`src/rtl/instr_sequencer.sv`:
```
// Instruction sequencer: fetches words from a small program store and issues them
// to a consumer over a valid/ready handshake, either back-to-back or one per step edge.
// Optional macro SEQ_LOOP_EN: wrap from the last store address to 0 instead of halting.
//
// state     | meaning
// ----------+-----------------------------------------------------------
// IDLE      | waiting for start; program store writable
// FETCH     | latch store[pc] into instr; halt opcode ends the program
// ISSUE     | instr_valid held until the consumer accepts it
// WAIT_STEP | single-step mode, waiting for a rising edge on step
// HALT      | program finished; done high, pc frozen, store writable
module instr_sequencer #(
    parameter int          DATA_W  = 12,
    parameter int          DEPTH   = 16,
    parameter logic [2:0]  HALT_OP = 3'b111
) (
    input  logic              clk_i,
    input  logic              reset_i,
    input  logic              start_i,
    input  logic              step_i,
    input  logic              run_mode_i,
    input  logic              abort_i,
    input  logic              prog_we_i,
    input  logic [3:0]        prog_addr_i,
    input  logic [DATA_W-1:0] prog_data_i,
    output logic [DATA_W-1:0] instr_o,
    output logic              instr_valid_o,
    input  logic              instr_ready_i,
    output logic [3:0]        pc_o,
    output logic              done_o
);

    localparam logic [2:0] S_IDLE      = 3'd0;
    localparam logic [2:0] S_FETCH     = 3'd1;
    localparam logic [2:0] S_ISSUE     = 3'd2;
    localparam logic [2:0] S_WAIT_STEP = 3'd3;
    localparam logic [2:0] S_HALT      = 3'd4;

    localparam logic [3:0] LAST_ADDR = 4'(DEPTH - 1);

    logic [DATA_W-1:0] store_q [DEPTH];

    logic [2:0]        state_q, state_d;
    logic [3:0]        pc_q, pc_d;
    logic [DATA_W-1:0] instr_q, instr_d;
    logic              valid_q, valid_d;
    logic              step_q;

    logic [DATA_W-1:0] fetch_word;
    logic              is_halt;
    logic              handshake;
    logic              step_rise;
    logic [2:0]        after_issue;

    assign fetch_word  = store_q[pc_q];
    assign is_halt     = (fetch_word[11:9] == HALT_OP);
    assign handshake   = valid_q & instr_ready_i;
    assign step_rise   = step_i & ~step_q;
    assign after_issue = run_mode_i ? S_FETCH : S_WAIT_STEP;

    always_comb begin
        state_d = state_q;
        pc_d    = pc_q;
        instr_d = instr_q;
        valid_d = valid_q;
        if (abort_i) begin
            state_d = S_IDLE;
            pc_d    = 4'd0;
            valid_d = 1'b0;
        end else begin
            case (state_q)
                S_IDLE: begin
                    if (start_i) begin
                        state_d = S_FETCH;
                        pc_d    = 4'd0;
                    end
                end
                S_FETCH: begin
                    instr_d = fetch_word;
                    if (is_halt) begin
                        state_d = S_HALT;
                        valid_d = 1'b0;
                    end else begin
                        state_d = S_ISSUE;
                        valid_d = 1'b1;
                    end
                end
                S_ISSUE: begin
                    if (handshake) begin
                        valid_d = 1'b0;
                        if (pc_q == LAST_ADDR) begin
`ifdef SEQ_LOOP_EN
                            pc_d    = 4'd0;
                            state_d = after_issue;
`else
                            state_d = S_HALT;
`endif
                        end else begin
                            pc_d    = pc_q + 4'd1;
                            state_d = after_issue;
                        end
                    end
                end
                S_WAIT_STEP: begin
                    if (step_rise) begin
                        state_d = S_FETCH;
                    end
                end
                S_HALT: begin
                    if (start_i) begin
                        state_d = S_FETCH;
                        pc_d    = 4'd0;
                    end
                end
                default: begin
                    state_d = S_IDLE;
                    pc_d    = 4'd0;
                    valid_d = 1'b0;
                end
            endcase
        end
    end

    always_ff @(posedge clk_i or negedge reset_i) begin
        if (!reset_i) begin
            state_q <= S_IDLE;
            pc_q    <= 4'd0;
            instr_q <= '0;
            valid_q <= 1'b0;
            step_q  <= 1'b0;
        end else begin
            state_q <= state_d;
            pc_q    <= pc_d;
            instr_q <= instr_d;
            valid_q <= valid_d;
            step_q  <= step_i;
        end
    end

    // Store has no reset so a program survives reset; writes only while not executing.
    always_ff @(posedge clk_i) begin
        if (prog_we_i && (state_q == S_IDLE || state_q == S_HALT)) begin
            store_q[prog_addr_i] <= prog_data_i;
        end
    end

    assign instr_o       = instr_q;
    assign instr_valid_o = valid_q;
    assign pc_o          = pc_q;
    assign done_o        = (state_q == S_HALT);

endmodule

```
`config.mk`:
```
export PLATFORM = asap7
export DESIGN_NAME = instr_sequencer
export DESIGN_NICKNAME = d
export VERILOG_FILES = /design/src/rtl/instr_sequencer.sv
export SDC_FILE = /design/constraint.sdc
export NUM_CORES = 1
export LEC_CHECK = 0
export BUFFER_PORTS_ARGS = -buffer_cell BUFx2_ASAP7_75t_R
export CAP_MARGIN = 20
export CORE_MARGIN = 1.2
export CORE_UTILIZATION = 40
export CORNER = WC
export DETAILED_ROUTE_END_ITERATION = 8
export SKIP_CTS_REPAIR_TIMING = 1
export SLEW_MARGIN = 10
export SYNTH_ARGS = -nofsm -noshare
export SYNTH_HDL_FRONTEND = slang
export SYNTH_SLANG_ARGS = --single-unit
```
`constraint.sdc`:
```
# times in ps, capacitances in fF
create_clock -name clk_i -period 1101 [get_ports clk_i]
set_input_delay 55.05 -clock clk_i [delete_from_list [all_inputs] [get_ports clk_i]]
set_output_delay 55.05 -clock clk_i [all_outputs]
set_load 0.5 [all_outputs]
```
==> run metrics, run 1 <==
CTS H-tree lvls 1; die width 21.5 um; total iterations of the first detailed-routing run 4; complex-gate fraction of the synthesized area 24.1%; Post-Syn Area 146 um2; Worst Setup End Kind flop; async set or reset register ratio after synthesis 9.86%; Gate power share 36.8%; global route overflow 0; largest net degree at the start of global routing 68; gpl congestion 0.565; Clk pwr share 16.6%; Tmin final 658 ps; area of the multi-input gates 70.5 um2; Final Util 43.5%; most common cell in the netlist DFFHQNx1; post-synthesis simple-gate area fraction 24.1%; hold_ws 9.64 ps; Pint 619 uW; latest clock arrival within the worst-skew pair 144 ps; Lkg Pwr 1750 nW; Slew Limit Fails 0; effective utilization at floorplan 40.6%; Setup TNS 0 ps; Slew @ Worst Pin 265 ps; vias in the first global route 8691; dpl hpwl 1970 um; Seq. cell area 63.9 um2; M3 Wirelength 1520 um; number of max-cap violations 0; nets 1223; worst ir drop on vdd 1200 uV; via/cell ratio 7.41; final-report hold violation count 0; top fanout value on the critical path 47; Gate Count Post-Synth 1155; drt wl/cell 2.38 um; DRC 0; WL M2 1410 um; WS Path Type flop to flop; Die Ht 21.5 um; switching pwr 248 uW; Warnings, synthesis 1; Setup violations, final 0; DR vias 10100; top cell type by total area after synthesis DFFHQNx1; Flop pwr share 46.6%; Slew headroom 17.3%; #FFs+latches synth 213; adder-cell share of the synthesized area 0%; Routed Antenna Nets 0; TritonCTS clock tree done; # diodes 0; core area 360 um2; largest family of logic cells by synthesized area compound AO/OA/AOI/OAI gates; Sw Share 28.6%; XOR/XNOR Fraction of Synth Area 0%; post-synthesis sequential area ratio 43.8%; Port Buffers 41; library cells used by synthesis 27; M4 WL 234 um; Layout area overhead 7.29%; fill cell count 1834; total wire length 3220 um; CTS Buf Count 27; clock transition at the registers of the reported paths 23 ps; Cell Rows 70; top cells by count, synth DFFHQNx1, NAND2x1, AO21x1; status complete, no violations; die area 463 um2; total power 869 uW; share of cells above drive strength 1 30.5%; achievable frequency 1.52 GHz; startpoint types flop; CP arrival 770 ps; Root Buffer Master BUFx4; RSZ-0062 raised after global routing no; synth top area cells DFFHQNx1, NAND2x1, AO21x1; first-pass GRT wire length 4860 um; total track usage 8.24%; Final Cycle Share 59.8%; DR iter-0 viols 232; syn avg cell area 0.126 um2; top_reg_cell synth DFFHQNx1; clock skew 11.4 ps; CTS Buffer Depth 3; pwr/cell area 5540 mW/mm2; CTS sink count 213; Synth top area share 38.3%; Ports 42; Hold/Removal Path Class input port to flop; Critical Path RT 1213 ps
## per-layer routing
| metal | vias to the layer above | GRT usage [%] | part of all wire (%) |
|---|---|---|---|
| M7 | - | 0 | 0 |
| M6 | 0 | 0 | 0 |
| M5 | 0 | 1.19 | 1.7 |
| M4 | 51 | 1.30 | 7.3 |
| M3 | 408 | 16.5 | 47 |
| M2 | 5696 | 21.0 | 44 |
| M1 | 3896 | - | - |
## sequential cells by signal, summed over array words and instances, names as in the netlist
register / count
instr_valid_o: 1
store_q: 192
pc_o: 4
state_q: 3
step_q: 1
instr_o: 12
## cells in the final DEF, fill, tap and decap left out, types with 3 or more instances in the layout
cell	netlist	routed
AND2x2	42	42
INVx3	0	3
OR3x1	55	55
BUFx4	0	3
BUFx8	0	24
AO22x1	8	8
NAND2x1	164	164
OA21x2	120	120
INVx1	93	91
BUFx2	77	99
DFFASRHQNx1	21	21
AO21x1	144	144
OAI21x1	10	10
OA211x2	64	64
AND5x1	4	4
NOR2x1	88	88
BUFx4f	0	4
DFFHQNx1	192	192
TIEHIx1	1	21
AND3x1	38	38
## layout make-up
cell class / count / area share, %
inverter: 93 / 2.61
timing repair buffer: 93 / 4.40
sequential: 213 / 40.8
clock buffer: 43 / 3.90
clock inverter: 3 / 0.140
multi-input combinational: 750 / 45.0
tie: 21 / 0.586
tap: 140 / 2.60
## critical path, cell delays in order (launching register included)
cell         delay (ps)
DFFASRHQNx1         100
BUFx3               109
BUFx3               125
NAND2x1              26
OA211x2              62
OR4x1                59
AO21x1               39
AO21x1               47
OAI21x1              17
BUFx2                28
## cell families (layout without fill, tap and decap cells)
kind of cell           count (synthesis)  count (layout)
AND/OR/NAND/NOR                      398             398
other                                  1              21
AO/OA/AOI/OAI                        352             352
flip-flops                           213             213
buffers and inverters                191             232
## power by group through the flow
stage	Combinational, mW	Sequential [mW]	Clock [mW]
final	0.320	0.405	0.144
after CTS	0.318	0.405	0.145
after detailed placement	0.316	0.411	0
after global placement	0.314	0.412	0
after floorplan	0.291	0.404	0
after global routing	0.338	0.411	0.152
## worst paths after layout
check | start | endpoint | slack [ps] | cells after the start
min in group asynchronous | reset_i | instr_o[2] | 28 | 5
setup reg to reg | pc_o[0] | state_q[1] | 443 | 9
hold reg to reg | instr_o[10] | instr_o[10] | 85 | 1
hold / removal | prog_data_i[2] | store_q[13][2] | 10 | 3
max in group asynchronous | reset_i | instr_o[5] | 1022 | 5
setup / recovery | pc_o[0] | state_q[1] | 443 | 9
## through the flow
stage               cell area (um2)  setup WS (ps)  cells
floorplan                       147            631   1175
global placement                148            480   1278
detailed placement              148            473   1278
CTS                             154            469   1324
global route                    157            427   1356
finish                          157            443   1356
Power figures use the tool's default switching activity.
==> run 2: changes to the inputs <==
==> constraint.sdc (replaced) <==
# times in ps, capacitances in fF
create_clock -name clk_i -period 620 [get_ports clk_i]
set_input_delay 31 -clock clk_i [delete_from_list [all_inputs] [get_ports clk_i]]
set_output_delay 31 -clock clk_i [all_outputs]
set_load 0.5 [all_outputs]
==> run 2 against run 1 <==
Compared with the run above: clock-buffer cell count increased by 6; register-to-register slack got worse by 400 ps; wire length decreased by 0.43%; core utilization increased by 0.95 points; critical path type unchanged.
==> run metrics, run 2 (synthesis results as in run 1) <==
Gate power share 36.3% (-0.5 points); Tmin final 581 ps (-76.6 ps); core area 360 um2 (unchanged); DR iter-0 viols 206 (-11%); total iterations of the first detailed-routing run 4 (unchanged); first-pass GRT wire length 4720 um (-2.8%); drt wl/cell 2.30 um (-3.0%); fill cell count 1823 (-0.60%); launch point of the worst path pc_o[0]; number of max-cap violations 0 (unchanged); top fanout value on the critical path 46 (-2.1%); hold_ws 5.24 ps (-4.40 ps); Pint 1.13 mW (+82%); max reg flops 192 (unchanged); CTS Buffer Depth 3 (unchanged); CP peak stage delay 104 ps (-21 ps); die area 463 um2 (unchanged); total power 1.57 mW (+80%); via/cell ratio 7.28 (-1.8%); crit-path cells BUFx6f, BUFx5, NAND2x1, OA211x2, OR4x1, AO21x1, AO21x1, OAI21x1, BUFx2; Hold/Removal Path Class input port to async pin; achievable frequency 1.72 GHz (+13%); clock transition at the registers of the reported paths 22 ps (about the same); Flop pwr share 45.9% (-0.7 points); share of cells above drive strength 1 32.5% (+2.0 points); DRC 0 (unchanged); Setup TNS 0 ps (unchanged); switching pwr 440 uW (+77%); # diodes 0 (unchanged); Worst Setup End Kind flop; Sw Share 28.1% (-0.50 points); Crit path top cell by count AO21x1; total track usage 8.02% (-0.22 points); WS Path Type flop to flop; CTS H-tree lvls 1 (unchanged); total wire length 3210 um (-0.43%); Slew headroom 33.2% (+16 points); largest net degree at the start of global routing 66 (-2.9%); Seq. cell area 63.9 um2 (unchanged); worst r2r src pc_o[0]; final-report hold violation count 0 (unchanged); status complete, no violations; Lkg Pwr 1810 nW (+3.6%); gpl congestion 0.563 (-0.41%); RSZ-0062 raised after global routing no; Layout area overhead 9.63%; Clk pwr share 17.9% (+1.3 points); Ports 42 (unchanged); most frequent cells in the layout DFFHQNx1, NAND2x1, AO21x1; Final Util 44.5% (+0.95 points); CTS Buf Count 27 (unchanged); startpoint types flop; Setup violations, final 0 (unchanged); vias in the first global route 8534 (-1.8%); Port Buffers 41 (unchanged); CP arrival 696 ps (-74 ps); pwr/cell area 9790 mW/mm2 (+77%); Routed Antenna Nets 0 (unchanged); Critical Path RT 735 ps (-478 ps); area of the multi-input gates 70.5 um2 (unchanged); die width 21.5 um (unchanged); Critical Path Slowest Stage Cell BUFx5; CP bufs+invs 3 (unchanged); commonest non-fill, non-tap cell in the layout DFFHQNx1; Die Ht 21.5 um (unchanged); TritonCTS clock tree done; Post-Layout Cell Count 1392 (+2.7%); Cell Rows 70 (unchanged); effective utilization at floorplan 40.6% (unchanged); Inst Count DP 1284 (+0.47%); Top delay family on crit path buffers and inverters; Biggest register store_q; Final Cycle Share 93.8% (+34 points); Root Buffer Master BUFx4; latest clock arrival within the worst-skew pair 142 ps (-2 ps); nets 1256 (+2.7%); Slew @ Worst Pin 214 ps (-50.7 ps); clock skew 10.0 ps (-1.43 ps); dpl hpwl 2000 um (+1.8%); Slew Limit Fails 0 (unchanged); DR vias 10100 (+0.78%); CTS sink count 213 (unchanged); global route overflow 0 (unchanged); worst ir drop on vdd 2160 uV (+80%)
-- run 2: changes by cell type in the layout (fill, tap and decap cells not counted), sizes merged --
cell,previous run,this run
INV,96,93
BUF,136,175
-- run 2: stage by stage --
| stage | area (um2) | worst slack, ps |
|---|---|---|
| 2_1_floorplan | 147 | 150 |
| 3_3_place_gp | 149 | 72.0 |
| 3_5_place_dp | 149 | 68.3 |
| 4_1_cts | 156 | 69.3 |
| 5_1_grt | 160 | 22.0 |
| 6_report | 160 | 38.5 |
-- run 2: final cells by class --
| class | count | share of cell area [%] |
|---|---|---|
| clock buffers | 49 | 4.49 |
| inverters | 93 | 2.56 |
| multi-input cells | 750 | 44.0 |
| flip-flops and latches | 213 | 39.9 |
| well taps | 140 | 2.55 |
| tie cells | 21 | 0.574 |
| repair buffers | 126 | 5.91 |
-- run 2: worst min-delay path, cell delays in order --
cell	delay, ps
BUFx2	19
BUFx2	23
BUFx2	23
BUFx2	23
BUFx2	76
-- run 2: worst paths after layout --
| kind | slack, ps | to | cells after the start |
|---|---|---|---|
| setup / recovery | 39 | state_q[1] | 9 |
| hold / removal | 5 | instr_o[10] | 5 |
| setup reg to reg | 39 | state_q[1] | 9 |
| hold reg to reg | 82 | instr_valid_o | 1 |
| max in group asynchronous | 565 | instr_o[8] | 5 |
| min in group clk_i | 9 | store_q[7][7] | 6 |
-- run 2: power by group through the flow --
stage | clock network [mW] | logic (mW) | registers, mW
after floorplan | 0 | 0.515 | 0.717
after global placement | 0 | 0.556 | 0.731
after CTS | 0.283 | 0.562 | 0.720
final | 0.280 | 0.568 | 0.719
after global routing | 0.294 | 0.600 | 0.729
after detailed placement | 0 | 0.559 | 0.730
-- run 2: routing by layer --
layer  track usage [%]  wire (um)
M2                20.3       1380
M3                15.8       1500
M4                1.55        256
M5                1.34         69
M6                   0          0
M7                   0          0
==> run 3: changes to the inputs <==
--- a/config.mk
+++ b/config.mk
@@ -11,6 +11,7 @@
 export CORE_UTILIZATION = 40
 export CORNER = WC
 export DETAILED_ROUTE_END_ITERATION = 8
+export HOLD_SLACK_MARGIN = 12.0
 export SKIP_CTS_REPAIR_TIMING = 1
 export SLEW_MARGIN = 10
 export SYNTH_ARGS = -nofsm -noshare
==> run 3 against run 2 <==
Compared with the run above: fmax is 0.27% higher; non-clock buffer count is 12 higher; final area is 0.55% higher; clock skew is 0.35 ps lower; final cell count is 0.86% higher; first-iteration DRC count is 5.8% lower; sequential cell count stayed put; via count is 0.19% lower; worst hold slack better by 13 ps; die area stayed put; critical endpoint unchanged; highest routed layer unchanged.
==> run metrics, run 3 (synthesis results as in run 1) <==
commonest non-fill, non-tap cell in the layout DFFHQNx1; Ports 42 (unchanged); CTS Buf Count 27 (unchanged); final-report hold violation count 0 (unchanged); clock skew 9.65 ps (-0.348 ps); via/cell ratio 7.20 (-1.0%); Routed Antenna Nets 0 (unchanged); Post-Layout Cell Count 1404 (+0.86%); vias in the first global route 8534 (unchanged); die width 21.5 um (unchanged); pwr/cell area 9790 mW/mm2 (about the same); Worst Setup End Kind flop; Setup violations, final 0 (unchanged); largest net degree at the start of global routing 66 (unchanged); total track usage 8.02% (unchanged); CP arrival 695 ps (about the same); fill cell count 1831 (+0.44%); CTS sink count 213 (unchanged); first-pass GRT wire length 4720 um (unchanged); Cell Rows 70 (unchanged); Inst Count DP 1284 (unchanged); Tmin final 580 ps (-1.59 ps); number of max-cap violations 0 (unchanged); achievable frequency 1.72 GHz (+0.27%); Layout area overhead 10.2%; Biggest register store_q; status complete, no violations; Setup TNS 0 ps (unchanged); effective utilization at floorplan 40.6% (unchanged); Port Buffers 41 (unchanged); hold_ws 17.8 ps (+12.5 ps); dpl hpwl 2000 um (unchanged); nets 1268 (+0.96%); max reg flops 192 (unchanged); DR vias 10100 (-0.19%); WS Path Type flop to flop; worst ir drop on vdd 2180 uV (+0.56%); drt wl/cell 2.26 um (-1.7%); startpoint types flop; CTS Buffer Depth 3 (unchanged); DR iter-0 viols 194 (-5.8%); Hold/Removal Path Class input port to flop; Final Cycle Share 93.5% (-0.26 points); most frequent cells in the layout DFFHQNx1, NAND2x1, AO21x1; global route overflow 0 (unchanged); top fanout value on the critical path 46 (unchanged); TritonCTS clock tree done; share of cells above drive strength 1 33.1% (+0.64 points); Die Ht 21.5 um (unchanged); total wire length 3180 um (-0.84%); Lkg Pwr 1820 nW (+0.62%); DRC 0 (unchanged); Slew @ Worst Pin 213 ps (-0.621 ps); RSZ-0062 raised after global routing no; die area 463 um2 (unchanged); Slew headroom 33.4% (+0.19 points); latest clock arrival within the worst-skew pair 141 ps (about the same); CTS H-tree lvls 1 (unchanged); Slew Limit Fails 0 (unchanged); core area 360 um2 (unchanged); gpl congestion 0.563 (unchanged); Critical Path RT 735 ps (about the same); clock transition at the registers of the reported paths 23 ps (about the same); total iterations of the first detailed-routing run 4 (unchanged); Root Buffer Master BUFx4; # diodes 0 (unchanged)
run 3: final timing paths:
kind	to	startpoint	slack [ps]	cells past startpoint
max in group asynchronous	instr_o[8]	reset_i	542	6
min in group asynchronous	instr_o[10]	reset_i	27	6
setup / recovery	state_q[1]	pc_o[0]	40	9
hold / removal	store_q[11][5]	prog_data_i[5]	18	4
hold reg to reg	instr_valid_o	instr_valid_o	82	1
setup reg to reg	state_q[1]	pc_o[0]	40	9
run 3: critical path, stage by stage (launching register included):
cell and delay [ps]:
DFFASRHQNx1 98, BUFx6f 66, BUFx5 103, NAND2x1 24, OA211x2 58, OR4x1 58, AO21x1 42, AO21x1 49
OAI21x1 16, BUFx2 28
run 3: cell type report:
class / count / area, um2 / share of cell area, %
Multi-Input combinational cell: 750 / 70.5 / 43.8
Tie cell: 21 / 0.919 / 0.570
Timing Repair Buffer: 138 / 10.3 / 6.42
Clock buffer: 49 / 7.19 / 4.46
Tap cell: 140 / 4.08 / 2.54
Inverter: 93 / 4.10 / 2.54
Sequential cell: 213 / 63.9 / 39.7
run 3: layer usage:
metal,vias to the layer above,GRT usage [%],wire (um)
M4,51,1.55,250
M5,0,1.34,66
M6,0,0,0
M3,476,15.8,1500
M1,3989,-,-
M2,5594,20.3,1360
M7,-,0,0
run 3: report_power, final:
group,internal [mW],total [mW],switching [mW]
combinational,0.355,0.577,0.221
sequential,0.611,0.719,0.108
clock,0.166,0.280,0.114
total,1.13,1.58,0.442
run 3: metrics by stage:
stage,setup slack (ps),instance area [um2],utilization (%),total power [mW]
after CTS,69.3,156,43.3,1.56
final,40.1,161,44.7,1.58
after floorplan,150,147,-,1.23
after global routing,22.0,161,44.7,1.63
after detailed placement,68.3,149,41.3,1.29
after global placement,72.0,149,41.3,1.29
